File: config.mk
export PLATFORM = asap7
export DESIGN_NAME = hello_scroll_writer
export DESIGN_NICKNAME = d
export VERILOG_FILES = /design/src/rtl/hello_scroll_writer.sv
export SDC_FILE = /design/constraint.sdc
export NUM_CORES = 1
export LEC_CHECK = 0
export BUFFER_PORTS_ARGS = -buffer_cell BUFx2_ASAP7_75t_R
export CAP_MARGIN = 20
export CORE_MARGIN = 2.5
export CORE_UTILIZATION = 57
export CORNER = BC
export DETAILED_ROUTE_END_ITERATION = 16
export PLACE_DENSITY = 0.8
export SYNTH_ARGS = -nofsm -noshare
export SYNTH_HDL_FRONTEND = slang
export SYNTH_SLANG_ARGS = --single-unit
File: constraint.sdc
# times in ps, capacitances in fF
create_clock -name CLOCK_50 -period 1010 [get_ports CLOCK_50]
set_input_delay 101 -clock CLOCK_50 [delete_from_list [all_inputs] [get_ports CLOCK_50]]
set_output_delay 101 -clock CLOCK_50 [all_outputs]
set_load 10 [all_outputs]
File: src/rtl/hello_scroll_writer.sv
// Message buffer with a valid/ready write port that scrolls its contents
// right-to-left across the DE2 HEX4..HEX0 digits, one position per timer tick.
module hello_scroll_writer #(
    parameter int TICK_DIV = 50_000_000
) (
    input  logic       CLOCK_50,
    input  logic       Reset,
    input  logic       wr_valid,
    input  logic [2:0] wr_char,
    input  logic       wr_last,
    output logic       wr_ready,
    input  logic       clear,
    input  logic       run,
    output logic       busy,
    output logic [2:0] pos,
    output logic [0:6] HEX4,
    output logic [0:6] HEX3,
    output logic [0:6] HEX2,
    output logic [0:6] HEX1,
    output logic [0:6] HEX0
);
    localparam int CW = (TICK_DIV > 2) ? $clog2(TICK_DIV) : 1;
    localparam logic [6:0] BLANK = 7'b1111111;

    typedef enum logic [1:0] {EMPTY, LOAD, SCROLL} state_t;

    state_t        state;
    logic [2:0]    char_buf [8];
    logic [3:0]    len;
    logic [CW-1:0] cnt;
    logic [6:0]    hex_q [5];
    logic [6:0]    disp [5];
    logic [3:0]    idx;
    logic          accept;

    // Segment literals are written g..a, so bit 0 is segment a.
    function automatic logic [6:0] seg_of(input logic [2:0] code);
        case (code)
            3'b000:  seg_of = 7'b0001001;
            3'b001:  seg_of = 7'b0000110;
            3'b010:  seg_of = 7'b1000111;
            3'b011:  seg_of = 7'b1000000;
            default: seg_of = BLANK;
        endcase
    endfunction

    function automatic logic [0:6] to_port(input logic [6:0] s);
        logic [0:6] r;
        for (int i = 0; i < 7; i++) r[i] = s[i];
        return r;
    endfunction

    assign wr_ready = (state != SCROLL) && !clear;
    assign accept   = wr_valid && wr_ready;
    assign busy     = (state == SCROLL);

    // Digit k is HEX(4-k); pos+k never exceeds 11, so four conditional
    // subtractions cover the modulo even for len=1.
    always_comb begin
        idx = '0;
        for (int k = 0; k < 5; k++) begin
            disp[k] = BLANK;
            case (state)
                LOAD: begin
                    if (4'(k) < len) disp[k] = seg_of(char_buf[k]);
                end
                SCROLL: begin
                    idx = {1'b0, pos} + 4'(k);
                    for (int s = 0; s < 4; s++) begin
                        if (idx >= len) idx = idx - len;
                    end
                    disp[k] = seg_of(char_buf[idx[2:0]]);
                end
                default: disp[k] = BLANK;
            endcase
        end
    end

    always_ff @(posedge CLOCK_50) begin
        if (Reset) begin
            state <= EMPTY;
            len   <= '0;
            pos   <= '0;
            cnt   <= '0;
            for (int k = 0; k < 5; k++) hex_q[k] <= BLANK;
        end else if (clear) begin
            // Blank immediately so the display agrees with the EMPTY state.
            state <= EMPTY;
            len   <= '0;
            pos   <= '0;
            cnt   <= '0;
            for (int k = 0; k < 5; k++) hex_q[k] <= BLANK;
        end else begin
            for (int k = 0; k < 5; k++) hex_q[k] <= disp[k];
            case (state)
                EMPTY: begin
                    cnt <= '0;
                    if (accept) begin
                        char_buf[0] <= wr_char;
                        len         <= 4'd1;
                        pos         <= '0;
                        state       <= wr_last ? SCROLL : LOAD;
                    end
                end
                LOAD: begin
                    cnt <= '0;
                    if (accept) begin
                        char_buf[len[2:0]] <= wr_char;
                        len                <= len + 4'd1;
                        pos                <= '0;
                        if (wr_last || len == 4'd7) state <= SCROLL;
                    end
                end
                SCROLL: begin
                    if (run) begin
                        if (cnt == CW'(TICK_DIV - 1)) begin
                            cnt <= '0;
                            pos <= ({1'b0, pos} + 4'd1 == len) ? 3'd0 : pos + 3'd1;
                        end else begin
                            cnt <= cnt + 1'b1;
                        end
                    end
                end
                default: state <= EMPTY;
            endcase
        end
    end

    assign HEX4 = to_port(hex_q[0]);
    assign HEX3 = to_port(hex_q[1]);
    assign HEX2 = to_port(hex_q[2]);
    assign HEX1 = to_port(hex_q[3]);
    assign HEX0 = to_port(hex_q[4]);

endmodule

**After elaboration in Yosys (flattened, before gate mapping)**

Memories as Yosys holds them, arrays and structs flattened.
Index checks and enable logic that the tools add are counted.

- Register bits: 35
- Memory bits (writable): 59
- Input bits: 9
- Output and inout bits: 40
- Logic and storage cells: 241
- Memories kept: 2

Memory list:

| memory | depth | width | rd ports | clocked after memory_dff | wr ports | line | text |
|---|---|---|---|---|---|---|---|
| hex_q | 5 | 7 | 5 | 0 | 5 | 31 | `logic [6:0] hex_q [5];` |
| char_buf | 8 | 3 | 10 | 0 | 1 | 28 | `logic [2:0] char_buf [8];` |

- $add $sub $neg: 27
- Magnitude comparators: 25
- Eq/ne operators: 42
- Multiplexer cells: 106
- Bitwise gates (word level): 11
- Reduce and logical (&&, ||, !) cells: 24

Operators with widths:

| operator | count |
|---|---|
| 7-bit case mux with 4 select lines | 10 |
| 4-bit two-way mux | 32 |
| 7-bit two-way mux | 15 |
| 4-bit >= comparator | 19 |
| 7-bit case mux with 2 select lines | 5 |
| 3-bit by 2-bit == test with 1-bit output, second input constant | 20 |
| 4-bit subtractor | 14 |
| 26-bit two-way mux | 2 |
| 26-bit case mux with 2 select lines | 1 |
| 3-bit two-way mux | 16 |
| 3-bit by 1-bit == test with 1-bit output, second input constant | 10 |
| 3-bit logical NOT | 10 |
| 26-bit by 1-bit adder with 26-bit output, second input constant | 1 |
| 26-bit == test, second input constant | 1 |
| 1-bit two-way mux | 18 |
| 3-bit subtractor | 5 |
| 2-bit inequality test, second input constant | 5 |
| 1-bit OR | 10 |
| 3-bit by 2-bit adder with 4-bit output, second input constant | 2 |
| 1-bit by 4-bit < comparator with 1-bit output, first input constant | 2 |
| 2-bit by 4-bit < comparator with 1-bit output, first input constant | 2 |
| 2-bit two-way mux | 4 |
| 4-bit case mux with 2 select lines | 1 |
| 4-bit AND reduction | 2 |
| 24 further kinds | 28 |

**Longest topological paths before layout**

Gate-level depths: netlist of run 1.
An unclocked memory read counts as a cell.

- Word-level depth: 18
- Mapped depth: 38

**Worst setup path after synthesis of run 1**

Ideal clock, no wire load.

- Kind: register -> register
- Start: reg len[1]
- End: mem hex_q[1][2], in the netlist hex_q[0][9]
- Setup time: 15.0 ps
- Arrival time: 987.3 ps
- Required time: 995.0 ps
- Path slack: 7.7 ps
- Cell stages (with the launch flop): 38
- Period minus slack after synthesis: 1002.3 ps
- Cell sequence: DFFHQNx1 > BUFx2 > INVx1 > FAx1 > BUFx3 > AO21x1 > AOI221x1 > BUFx2 > OR4x1 > NAND2x1 > OR2x2 > INVx1 > FAx1 > OA21x2 > OA211x2 > NOR2x1 > XOR2x2 > AND2x2 > (+2 left out) > OR3x1 > OAI21x1 > AO21x1 > OA21x2 > NAND2x1 > FAx1 > AND3x1 > AO221x1 > AND4x1 > BUFx2 > NOR2x2 > BUFx6f > OA21x2 > AO32x1 > AOI211x1 > XNOR2x1 > AO22x1 > OR2x2

RTL lines:

| element | line | text |
|---|---|---|
| from (decl) | 29 | `logic [3:0] len;` |
| from (signal assigned) | 109 | `len <= len + 4'd1;` |
| to (decl) | 31 |  |

==> flow_summary_export.csv, run 1 <==
group,metric,value,unit
outcome,status,"finished, final reports clean",
clocking,clk_latency,52,ps
placement,io_buffers,48,
synth,synth_seq_cells,84,
power_and_ir_drop,peakVddDrop,1.080,mV
critical_path,cp_top_family,"simple AND/OR/NAND/NOR gates",
global_route,grt_pass1_vias,9025,
clocking,cts_buffer_depth,2,
power_and_ir_drop,power.density,2327,mW/mm2
critical_path,crit_fanout,16,
cells_and_area,fin_util,60.21,%
critical_path,reg2reg_slack,87,ps
synth,seq_area_frac_synth,18.46,%
critical_path,worst-path-buf-inv,3,
power_and_ir_drop,clockPowerShare,26.3,%
power_and_ir_drop,power_leakage,96.82,nW
route,postRouteAntennaNets,0,
placement,dp_hpwl,2.201,mm
cells_and_area,stdcell_count,1269,
min_path,hp-class,"flip-flop to flip-flop",
clocking,numCtsBuffers,9,
route,wl_m3,1.422,mm
min_path,holdPathEnd,"cnt[5]$_SDFFE_PP0P_",
global_route,grt_pass1_wl,4.469,mm
floorplan,die_x,20.26,um
clocking,cts_setup_buffers,0,
route,wl_m2,1.068,mm
placement,placedCellCount,1253,
synth,syn_area,132.7,um2
route,drt-total-wl,2.851,mm
power_and_ir_drop,total_power,0.3157,mW
route,routedWlPerCell,2.247,um
route,drt_pass1_iterations,4,
route,vias,10412,
critical_path,r2r_end,"hex_q[0][9]$_SDFF_PN1_",
sta,rsz0062_at_grt,"false",
floorplan,dieArea,410.3,um2
clocking,clockRootBuffer,"BUFx4",
flow_run,maxCapViolations,0,
critical_path,cp-start-kind,"flip-flop",
min_path,hp-start,"cnt[5]$_SDFFE_PP0P_",
cells_and_area,nets,1183,
clocking,cts_resized,0,
clocking,cts_tree,"built",
sta,timing.final.crit_share,91.36,%
cells_and_area,finalInstanceArea,135.7,um2
cells_and_area,layout-drive-gt1-share,33.91,%
power_and_ir_drop,p_int,0.2038,mW
synth,yosys_warnings,1,
power_and_ir_drop,pwr-share-seq,41.3,%
floorplan,core.rowCount,55,
critical_path,cp-end-kind,"flip-flop",
route,route.m4.wl,316,um
sta,relSlewSlack,58.73,%
cells_and_area,final_common_cell,"NAND2x1",
clocking,cts_hold_buf,0,
floorplan,io_pins,49,
critical_path,worst_r2r_path_depth,34,
sta,max_slew.worst_pin.slew,132.1,ps
global_route,grt-ovfl-total,0,
route,avgViaCountPerCell,8.205,
sta,slew_violations,0,
synth,synthesis.nets,1199,
sta,finalSetupViolCount,0,
critical_path,crit_path_frequent_cell,"FAx1",
route,drc,0,
placement,routabilityCongestion,0.6158,
min_path,hold_depth,2,
cells_and_area,n_antenna_cell,0,
synth,ys_types,49,
clocking,path_clk_slew,22,ps
critical_path,rr_startpoint,"len[0]$_SDFFE_PP0P_",
cells_and_area,mostFrequentLayoutCells,"NAND2x1, INVx1, AO21x1, DFFHQNx1, AND3x1",
power_and_ir_drop,pwr-share-comb,32.5,%
floorplan,core_area,225.3,um2
critical_path,cp_data_required_time,1053,ps
route,drtIter0Drc,267,
synth,avgSynthCellArea,0.1134,um2
clocking,ctsHtreeMaxLevel,3,
power_and_ir_drop,swShare,35.39,%
placement,placed_area,133.5,um2
sta,clock.fmax,1.084,GHz
critical_path,critical_path.slowest_cell,"FAx1",
power_and_ir_drop,switching_power,0.1117,mW
sta,skew,4.487,ps
critical_path,slowest_delay,67,ps
critical_path,crit_type,"flip-flop to flip-flop",
floorplan,die_h,20.26,um
clocking,numClockSinks,84,
sta,tns,0,ps
sta,final_hold_viol_count,0,
critical_path,cp_data_arrival_time,965,ps
cells_and_area,syn_to_final_growth,2.253,%
synth,synth_cells,1170,
global_route,grt.total_usage,8.080,%
sta,min_period,922.8,ps
floorplan,start_util,58.88,%
global_route,grt_start_max_net_pins,34,
-- area by class of cell --
class,count,area [um2]
sequential,84,24.49
clock inverter,6,1.094
fill,1215,89.67
inverter,107,4.782
timing repair buffer,61,4.636
multi-input combinational,891,96.42
tap,110,3.208
clock buffer,10,1.035
-- cell families after synthesis --
| kind of cell | count (synthesis) | share of synthesized area (%) |
|---|---|---|
| flops | 84 | 18.46 |
| buf+inv | 195 | 8.868 |
| xor+xnor | 57 | 6.912 |
| simple gates | 471 | 32.38 |
| fa+ha+maj | 23 | 3.374 |
| compound gates | 340 | 30.00 |
-- state kept, by name, indices dropped and copies added (netlist names) --
register	cells
state	2
pos	3
len	4
cnt	26
char_buf	24
hex_q	25
-- layer usage --
metal	global-route usage, %	up-vias
M1	-	4034
M2	19.07	5603
M3	16.85	725
M4	1.372	48
M5	1.494	2
M6	0	0
M7	0	-
-- power by group through the flow --
stage | Sequential [mW] | Combinational (mW) | Clock (mW)
6_report | 0.130 | 0.102 | 0.0829
3_3_place_gp | 0.136 | 0.100 | 0
2_1_floorplan | 0.134 | 0.0966 | 0
4_1_cts | 0.130 | 0.101 | 0.0836
5_1_grt | 0.130 | 0.106 | 0.0871
3_5_place_dp | 0.136 | 0.101 | 0
-- tightest hold or removal path, delay by kind of cell (launching register included) --
family / cells / cell delay [ps]
flip-flops: 1 / 41
AND/OR/NAND/NOR: 2 / 19
-- synthesized netlist by cell type, drive strengths merged --
cell    count  area, um2
NAND2     124      11.02
INV       107      4.782
BUF        88      6.984
AO21       85      7.450
DFFHQN     84      24.49
AND3       76      6.663
AND2       72      6.299
OA21       68      6.940
OA211      65      7.582
OR3        65      5.686
NOR2       50      4.432
XNOR2      38      6.109
OR4        27      2.756
AO221      26      3.820
OR2        26      2.274
OAI21      24      2.799
FA         20      4.082
XOR2       19      3.062
AOI21      18      2.100
AO22       13      1.706
AND4        9     0.9185
AOI211      9      1.575
OR5         8     0.9331
AND5        6     0.6998
AOI221      6      1.225
NOR3        6     0.9623
OA31        6      1.312
AO32        5     0.5832
AO31        4     0.9331
AOI22       4     0.5832
MAJ         3     0.3937
AO211       2     0.4666
NAND3       2     0.3208
OAI22       2     0.2916
AO33        1     0.1458
OA22        1     0.1458
OA33        1     0.1458
-- per-stage QoR --
step / setup WS (ps) / hold WS [ps]
floorplan: 7.732 / 44.00
global placement: 99.05 / 45.49
detailed placement: 96.55 / 45.75
CTS: 97.05 / 46.09
global route: 58.36 / 47.60
finish: 87.23 / 46.40
-- worst max path at each step --
stage	startpoint	endpoint	slack [ps]	cells after the start
after floorplan	len[1]$_SDFFE_PP0P_	hex_q[0][9]$_SDFF_PN1_	8	37
after global placement	len[0]$_SDFFE_PP0P_	hex_q[0][9]$_SDFF_PN1_	99	34
after detailed placement	len[0]$_SDFFE_PP0P_	hex_q[0][9]$_SDFF_PN1_	97	34
after CTS	len[0]$_SDFFE_PP0P_	hex_q[0][9]$_SDFF_PN1_	97	34
after global routing	len[0]$_SDFFE_PP0P_	hex_q[0][9]$_SDFF_PN1_	58	34
final	len[0]$_SDFFE_PP0P_	hex_q[0][9]$_SDFF_PN1_	87	34
(Power assumes the default switching activity.)
==> run 2: changes to the inputs <==
Settings changed: ABC_AREA set to 1.
==> run 2 against run 1 <==
Clock power increased by 30%. Register-to-register slack improved by 83 ps. Clock skew decreased by 0.32 ps. Utilization increased by 0.46 points. Via count decreased by 0.66%. Non-clock buffer count decreased by 10. Critical endpoint is now hex_q[0][2]$_SDFF_PN1_. Clock-buffer cell count increased by 1. Sequential cell count unchanged. Total power increased by 51%. Sequential share of layout area decreased by 1.2 points. Combinational power increased by 130%.
==> flow_summary_export.csv, run 2 <==
group,metric,value,unit
synth,synthTopCellsByArea,"DFFHQNx1, OAI21x1, NOR2x1",
synth,yosysTopAreaCell,"DFFHQNx1",
floorplan,io_pins,49,
synth,yosysMostFrequentCell,"INVx1",
floorplan,start_util,58.24,%
route,postRouteAntennaNets,0,
synth,yosys_warnings,1,
cells_and_area,regMostFlops,"cnt",
route,drt-total-wl,2.791,mm
global_route,grt_pass1_vias,9490,
sta,max_slew.worst_pin.slew,198.8,ps
route,drt_pass1_iterations,4,
sta,relSlewSlack,37.88,%
route,routedWlPerCell,1.952,um
floorplan,die_x,20.64,um
cells_and_area,fin_util,60.67,%
clocking,ctsHtreeMaxLevel,3,
synth,synth_cells,1305,
sta,timing.final.crit_share,83.10,%
synth,avgSynthCellArea,0.1068,um2
synth,syn_area,139.4,um2
synth,synth_top_area_share,17.57,%
synth,ys_top_cells_by_count,"INVx1, NOR2x1, NAND2x1",
sta,clock.fmax,1.191,GHz
power_and_ir_drop,peakVddDrop,1.262,mV
critical_path,crit_start,"len[0]$_SDFFE_PP0P_",
critical_path,reg2reg_slack,171,ps
placement,routabilityCongestion,0.5984,
power_and_ir_drop,pwr-share-seq,27.6,%
floorplan,core_area,239.3,um2
sta,postLayoutSetupSlackWorst,170.7,ps
route,vias,10343,
critical_path,cp-start-kind,"flip-flop",
clocking,clk_latency,51,ps
critical_path,crit_fanout,21,
clocking,path_clk_slew,23,ps
clocking,numCtsBuffers,9,
clocking,cts_setup_buffers,0,
critical_path,worst_r2r_path_depth,33,
placement,place_ws,186.7,ps
power_and_ir_drop,p_int,0.2613,mW
cells_and_area,syn_to_final_growth,4.163,%
floorplan,core.rowCount,57,
cells_and_area,nets,1340,
cells_and_area,top_regs,"cnt x26, hex_q x25, char_buf x24",
global_route,grt-ovfl-total,0,
critical_path,critical_path_depth,33,
sta,tns,0,ps
global_route,grt_start_max_net_pins,27,
critical_path,cp-end-kind,"flip-flop",
sta,final_hold_viol_count,0,
flow_run,maxCapViolations,0,
route,drc,0,
power_and_ir_drop,switching_power,0.2154,mW
critical_path,worst-path-buf-inv,5,
clocking,cts_hold_buf,0,
min_path,hp-class,"flip-flop to flip-flop",
clocking,numClockSinks,84,
critical_path,crit_type,"flip-flop to flip-flop",
floorplan,die_h,20.64,um
global_route,grt.total_usage,7.860,%
cells_and_area,layout-drive-gt1-share,17.93,%
power_and_ir_drop,pwr-share-comb,49.7,%
synth,synth_ff_type,"DFFHQNx1",
synth,synth_seq_cells,84,
synth,ys_async_sr_fraction,0,%
critical_path,critical_path.slowest_cell,"DFFHQNx1",
placement,io_buffers,48,
sta,min_period,839.3,ps
global_route,grt_pass1_wl,4.550,mm
critical_path,cp_data_arrival_time,878,ps
cells_and_area,final_common_cell,"INVx1",
sta,holdWs,48.70,ps
sta,skew,4.168,ps
floorplan,dieArea,425.9,um2
power_and_ir_drop,power.density,3284,mW/mm2
critical_path,cp_top_family,"simple AND/OR/NAND/NOR gates",
clocking,cts_buffer_depth,2,
route,drtIter0Drc,222,
clocking,cts_tree,"built",
synth,synthesis.nets,1334,
critical_path,rr_startpoint,"len[0]$_SDFFE_PP0P_",
placement,dp_hpwl,2.249,mm
sta,rsz0062_at_grt,"false",
power_and_ir_drop,swShare,45.18,%
power_and_ir_drop,clockPowerShare,22.7,%
clocking,clockRootBuffer,"BUFx4",
critical_path,cp_data_required_time,1049,ps
cells_and_area,mostFrequentLayoutCells,"INVx1, NOR2x1, NAND2x1",
clocking,cts_resized,0,
power_and_ir_drop,power_leakage,96.82,nW
sta,finalSetupViolCount,0,
synth,seq_area_frac_synth,17.57,%
sta,slew_violations,0,
cells_and_area,n_antenna_cell,0,
synth,ys_types,41,
critical_path,crit_path_end,"hex_q[0][2]$_SDFF_PN1_",
outcome,status,"finished, final reports clean",
critical_path,r2r_end,"hex_q[0][2]$_SDFF_PN1_",
cells_and_area,largest_register_ffs,26,
critical_path,slowest_delay,110,ps
route,avgViaCountPerCell,7.233,
run 2: changes by cell type in the layout (fill, tap and decap cells not counted), sizes merged, moves of 30 or more:
cell / previous run / this run
INV: 111 / 231
OAI21: 24 / 141
NOR2: 50 / 161
AOI21: 18 / 112
OR3: 65 / 3
OA211: 65 / 17
OA21: 68 / 36
XNOR2: 38 / 7
AND3: 76 / 46
NAND2: 124 / 154
run 2: area by class of cell:
cell class | count | area, um2
flip-flops and latches | 84 | 24.49
fillers | 1288 | 94.14
clock inverters | 5 | 1.443
multi-input cells | 935 | 100.1
well taps | 114 | 3.324
clock buffers | 11 | 1.793
repair buffers | 51 | 3.762
inverters | 230 | 10.26
run 2: per-stage QoR:
stage | cell area [um2] | cells | power, mW
2_1_floorplan | 139.4 | 1305 | 0.3558
3_3_place_gp | 142.0 | 1414 | 0.3694
3_5_place_dp | 142.0 | 1414 | 0.3721
4_1_cts | 145.2 | 1430 | 0.4766
5_1_grt | 145.2 | 1430 | 0.4919
6_report | 145.2 | 1430 | 0.4768
run 2: metal layers:
layer  up-vias  wire length (um)  GRT usage, %
M1        4173                 -             -
M2        5628              1051         17.73
M3         504              1495         17.23
M4          38               209         1.506
M5           0                35         1.091
M6           0                 0             0
M7           -                 0             0
run 2: kinds of logic (layout without fill, tap and decap cells):
logic type                 Yosys count  in the layout  share of synthesized area (%)
DFF                                 84             84                          17.57
xor gates and xnor gates            33             33                          3.818
AOI/OAI and AO/OA                  422            422                          33.45
adders and majority gates           20             20                          2.929
buffers and inverters              286            297                          10.61
and+or+nand+nor                    460            460                          31.63
run 2: worst min-delay path: cells and delay by family (launching register included):
kind / cells / cell delay (ps)
flip-flops: 1 / 41
AND/OR/NAND/NOR: 2 / 21
run 2: power by group through the flow:
stage          Combinational, mW  Clock, mW  Sequential [mW]
6_report                   0.237      0.108            0.131
4_1_cts                    0.236      0.109            0.131
3_3_place_gp               0.233          0            0.137
3_5_place_dp               0.236          0            0.137
5_1_grt                    0.247      0.113            0.132
2_1_floorplan              0.222          0            0.134
run 2: worst min path at each step:
stage / from / endpoint / slack [ps] / cells past startpoint
2_1_floorplan: cnt[5]$_SDFFE_PP0P_ / cnt[5]$_SDFFE_PP0P_ / 46 / 2
3_3_place_gp: cnt[5]$_SDFFE_PP0P_ / cnt[5]$_SDFFE_PP0P_ / 47 / 2
3_5_place_dp: cnt[5]$_SDFFE_PP0P_ / cnt[5]$_SDFFE_PP0P_ / 48 / 2
4_1_cts: cnt[5]$_SDFFE_PP0P_ / cnt[5]$_SDFFE_PP0P_ / 49 / 2
5_1_grt: cnt[5]$_SDFFE_PP0P_ / cnt[5]$_SDFFE_PP0P_ / 51 / 2
6_report: cnt[5]$_SDFFE_PP0P_ / cnt[5]$_SDFFE_PP0P_ / 49 / 2
==> run 3: changes to the inputs <==
Clock period 1010 ps to 680 ps, I/O delays scaled along.
==> run 3 against run 2 <==
Worst hold slack got worse by 13 ps. Via count increased by 4.5%. First-iteration DRC count decreased by 27%. Die area unchanged. Critical path type unchanged. Critical endpoint is now hex_q[0][9]$_SDFF_PN1_.
==> flow_summary_export.csv, run 3 (synthesis results as in run 2) <==
group,metric,value,unit
outcome,status,"finished, final reports clean",
route,vias,10807,
route,drc,0,
critical_path,cp_data_arrival_time,706,ps
cells_and_area,syn_to_final_growth,9.884,%
critical_path,critical_path.slowest_cell,"DFFHQNx2",
sta,max_slew.worst_pin.slew,189.9,ps
global_route,grt_pass1_vias,9721,
flow_run,maxCapViolations,0,
route,avgViaCountPerCell,7.195,
clocking,path_clk_slew,26,ps
critical_path,crit_fanout,8,
global_route,grt_pass1_wl,4.694,mm
cells_and_area,layout-drive-gt1-share,23.92,%
route,routedWlPerCell,1.953,um
sta,relSlewSlack,40.65,%
route,drt_pass1_iterations,4,
floorplan,die_h,20.64,um
placement,routabilityCongestion,0.5976,
min_path,hp-class,"input pin to flip-flop",
clocking,ctsHtreeMaxLevel,3,
global_route,grt-ovfl-total,0,
clocking,numCtsBuffers,9,
clocking,cts_hold_buf,0,
critical_path,crit_type,"flip-flop to flip-flop",
sta,rsz0062_at_grt,"true",
floorplan,io_pins,49,
sta,slew_violations,0,
floorplan,die_x,20.64,um
cells_and_area,n_antenna_cell,0,
floorplan,start_util,58.24,%
power_and_ir_drop,power_leakage,106.9,nW
critical_path,cp-start-kind,"flip-flop",
sta,clock.fmax,1.511,GHz
cells_and_area,top_regs,"cnt x26, hex_q x25, char_buf x24",
floorplan,core_area,239.3,um2
sta,final_hold_viol_count,0,
placement,dp_hpwl,2.309,mm
power_and_ir_drop,total_power,0.7410,mW
cells_and_area,largest_register_ffs,26,
clocking,cts_tree,"built",
sta,finalSetupViolCount,0,
route,postRouteAntennaNets,0,
placement,io_buffers,48,
global_route,grt.total_usage,8.099,%
sta,skew,5.224,ps
clocking,clk_latency,53,ps
route,drt-total-wl,2.933,mm
route,drtIter0Drc,161,
clocking,numClockSinks,84,
critical_path,crit_path_frequent_cell,"INVx1",
cells_and_area,mostFrequentLayoutCells,"INVx1, NOR2x1, OAI21x1",
sta,timing.final.crit_share,97.33,%
cells_and_area,nets,1412,
cells_and_area,final_common_cell,"INVx1",
critical_path,cp_data_required_time,724,ps
clocking,cts_buffer_depth,2,
clocking,clockRootBuffer,"BUFx4",
cells_and_area,regMostFlops,"cnt",
floorplan,core.rowCount,57,
cells_and_area,fin_util,64.00,%
power_and_ir_drop,peakVddDrop,2.313,mV
global_route,grt_start_max_net_pins,24,
critical_path,cp-end-kind,"flip-flop",
sta,min_period,661.8,ps
floorplan,dieArea,425.9,um2
power_and_ir_drop,power.density,4837,mW/mm2
critical_path,slowest_delay,49,ps
[run 3: changes by cell type in the layout (fill, tap and decap cells not counted), moves of 6 or more]
| cell | before | now |
|---|---|---|
| INVx2 | 11 | 17 |
| NOR2x1 | 156 | 150 |
| NOR2x2 | 5 | 11 |
| BUFx3 | 3 | 67 |
| INVx1 | 218 | 208 |
| BUFx6f | 0 | 7 |
[run 3: layout make-up]
class,count,area (um2)
tap,114,3.324
sequential,84,24.54
multi-input combinational,936,101.2
fill,1231,86.17
inverter,230,10.48
timing repair buffer,122,10.38
clock buffer,11,1.793
clock inverter,5,1.443
[run 3: what timing repair did]
item	CTS	global route
setup endpoints to repair	19	22
setup buffers	12	38
gates cloned	1	0
gates resized for setup	8	12
pin swaps	5	32
[run 3: path summary, 6_finish.rpt]
path,end,start,slack (ps),cells past startpoint
max,hex_q[0][9]$_SDFF_PN1_,len[2]$_SDFFE_PP0P_,18,37
min,char_buf[2][1]$_DFFE_PP_,wr_char[1],35,2
max reg2reg,hex_q[0][9]$_SDFF_PN1_,len[2]$_SDFFE_PP0P_,18,37
min reg2reg,cnt[5]$_SDFFE_PP0P_,cnt[5]$_SDFFE_PP0P_,49,2
[run 3: worst max-delay path: cells and delay by family, from the launching register on]
kind,cells,cell delay [ps]
adder cells (fa/ha/maj),3,67
AO/OA/AOI/OAI,10,145
AND/OR/NAND/NOR,15,235
flip-flops,1,49
buffers and inverters,9,149
[run 3: routing by layer]
metal | track usage (%) | part of all wire [%] | routed length [um] | vias up
M1 | - | - | - | 4317
M2 | 18.07 | 36 | 1055 | 5814
M3 | 17.78 | 53 | 1549 | 621
M4 | 1.605 | 9.4 | 277 | 55
M5 | 1.257 | 1.7 | 50 | 0
M6 | 0 | 0 | 0 | 0
M7 | 0 | 0 | 0 | -
[run 3: power breakdown]
| part | internal, mW | switching [mW] | leakage, nW |
|---|---|---|---|
| sequential | 0.189 | 0.00465 | 12.2 |
| combinational | 0.141 | 0.244 | 92.5 |
| clock | 0.0791 | 0.0828 | 2.13 |
| total | 0.409 | 0.332 | 107 |
[run 3: per-stage QoR]
step	setup TNS [ps]	setup slack (ps)	instance area, um2	hold WS [ps]	instances
floorplan	-31.10	-11.21	140.1	45.82	1305
global placement	-48.70	-10.48	144.1	47.71	1435
detailed placement	-206.1	-17.78	144.1	48.33	1435
CTS	0	2.166	149.1	34.91	1464
global route	-14.21	-5.277	153.2	33.48	1502
finish	0	18.16	153.2	35.38	1502
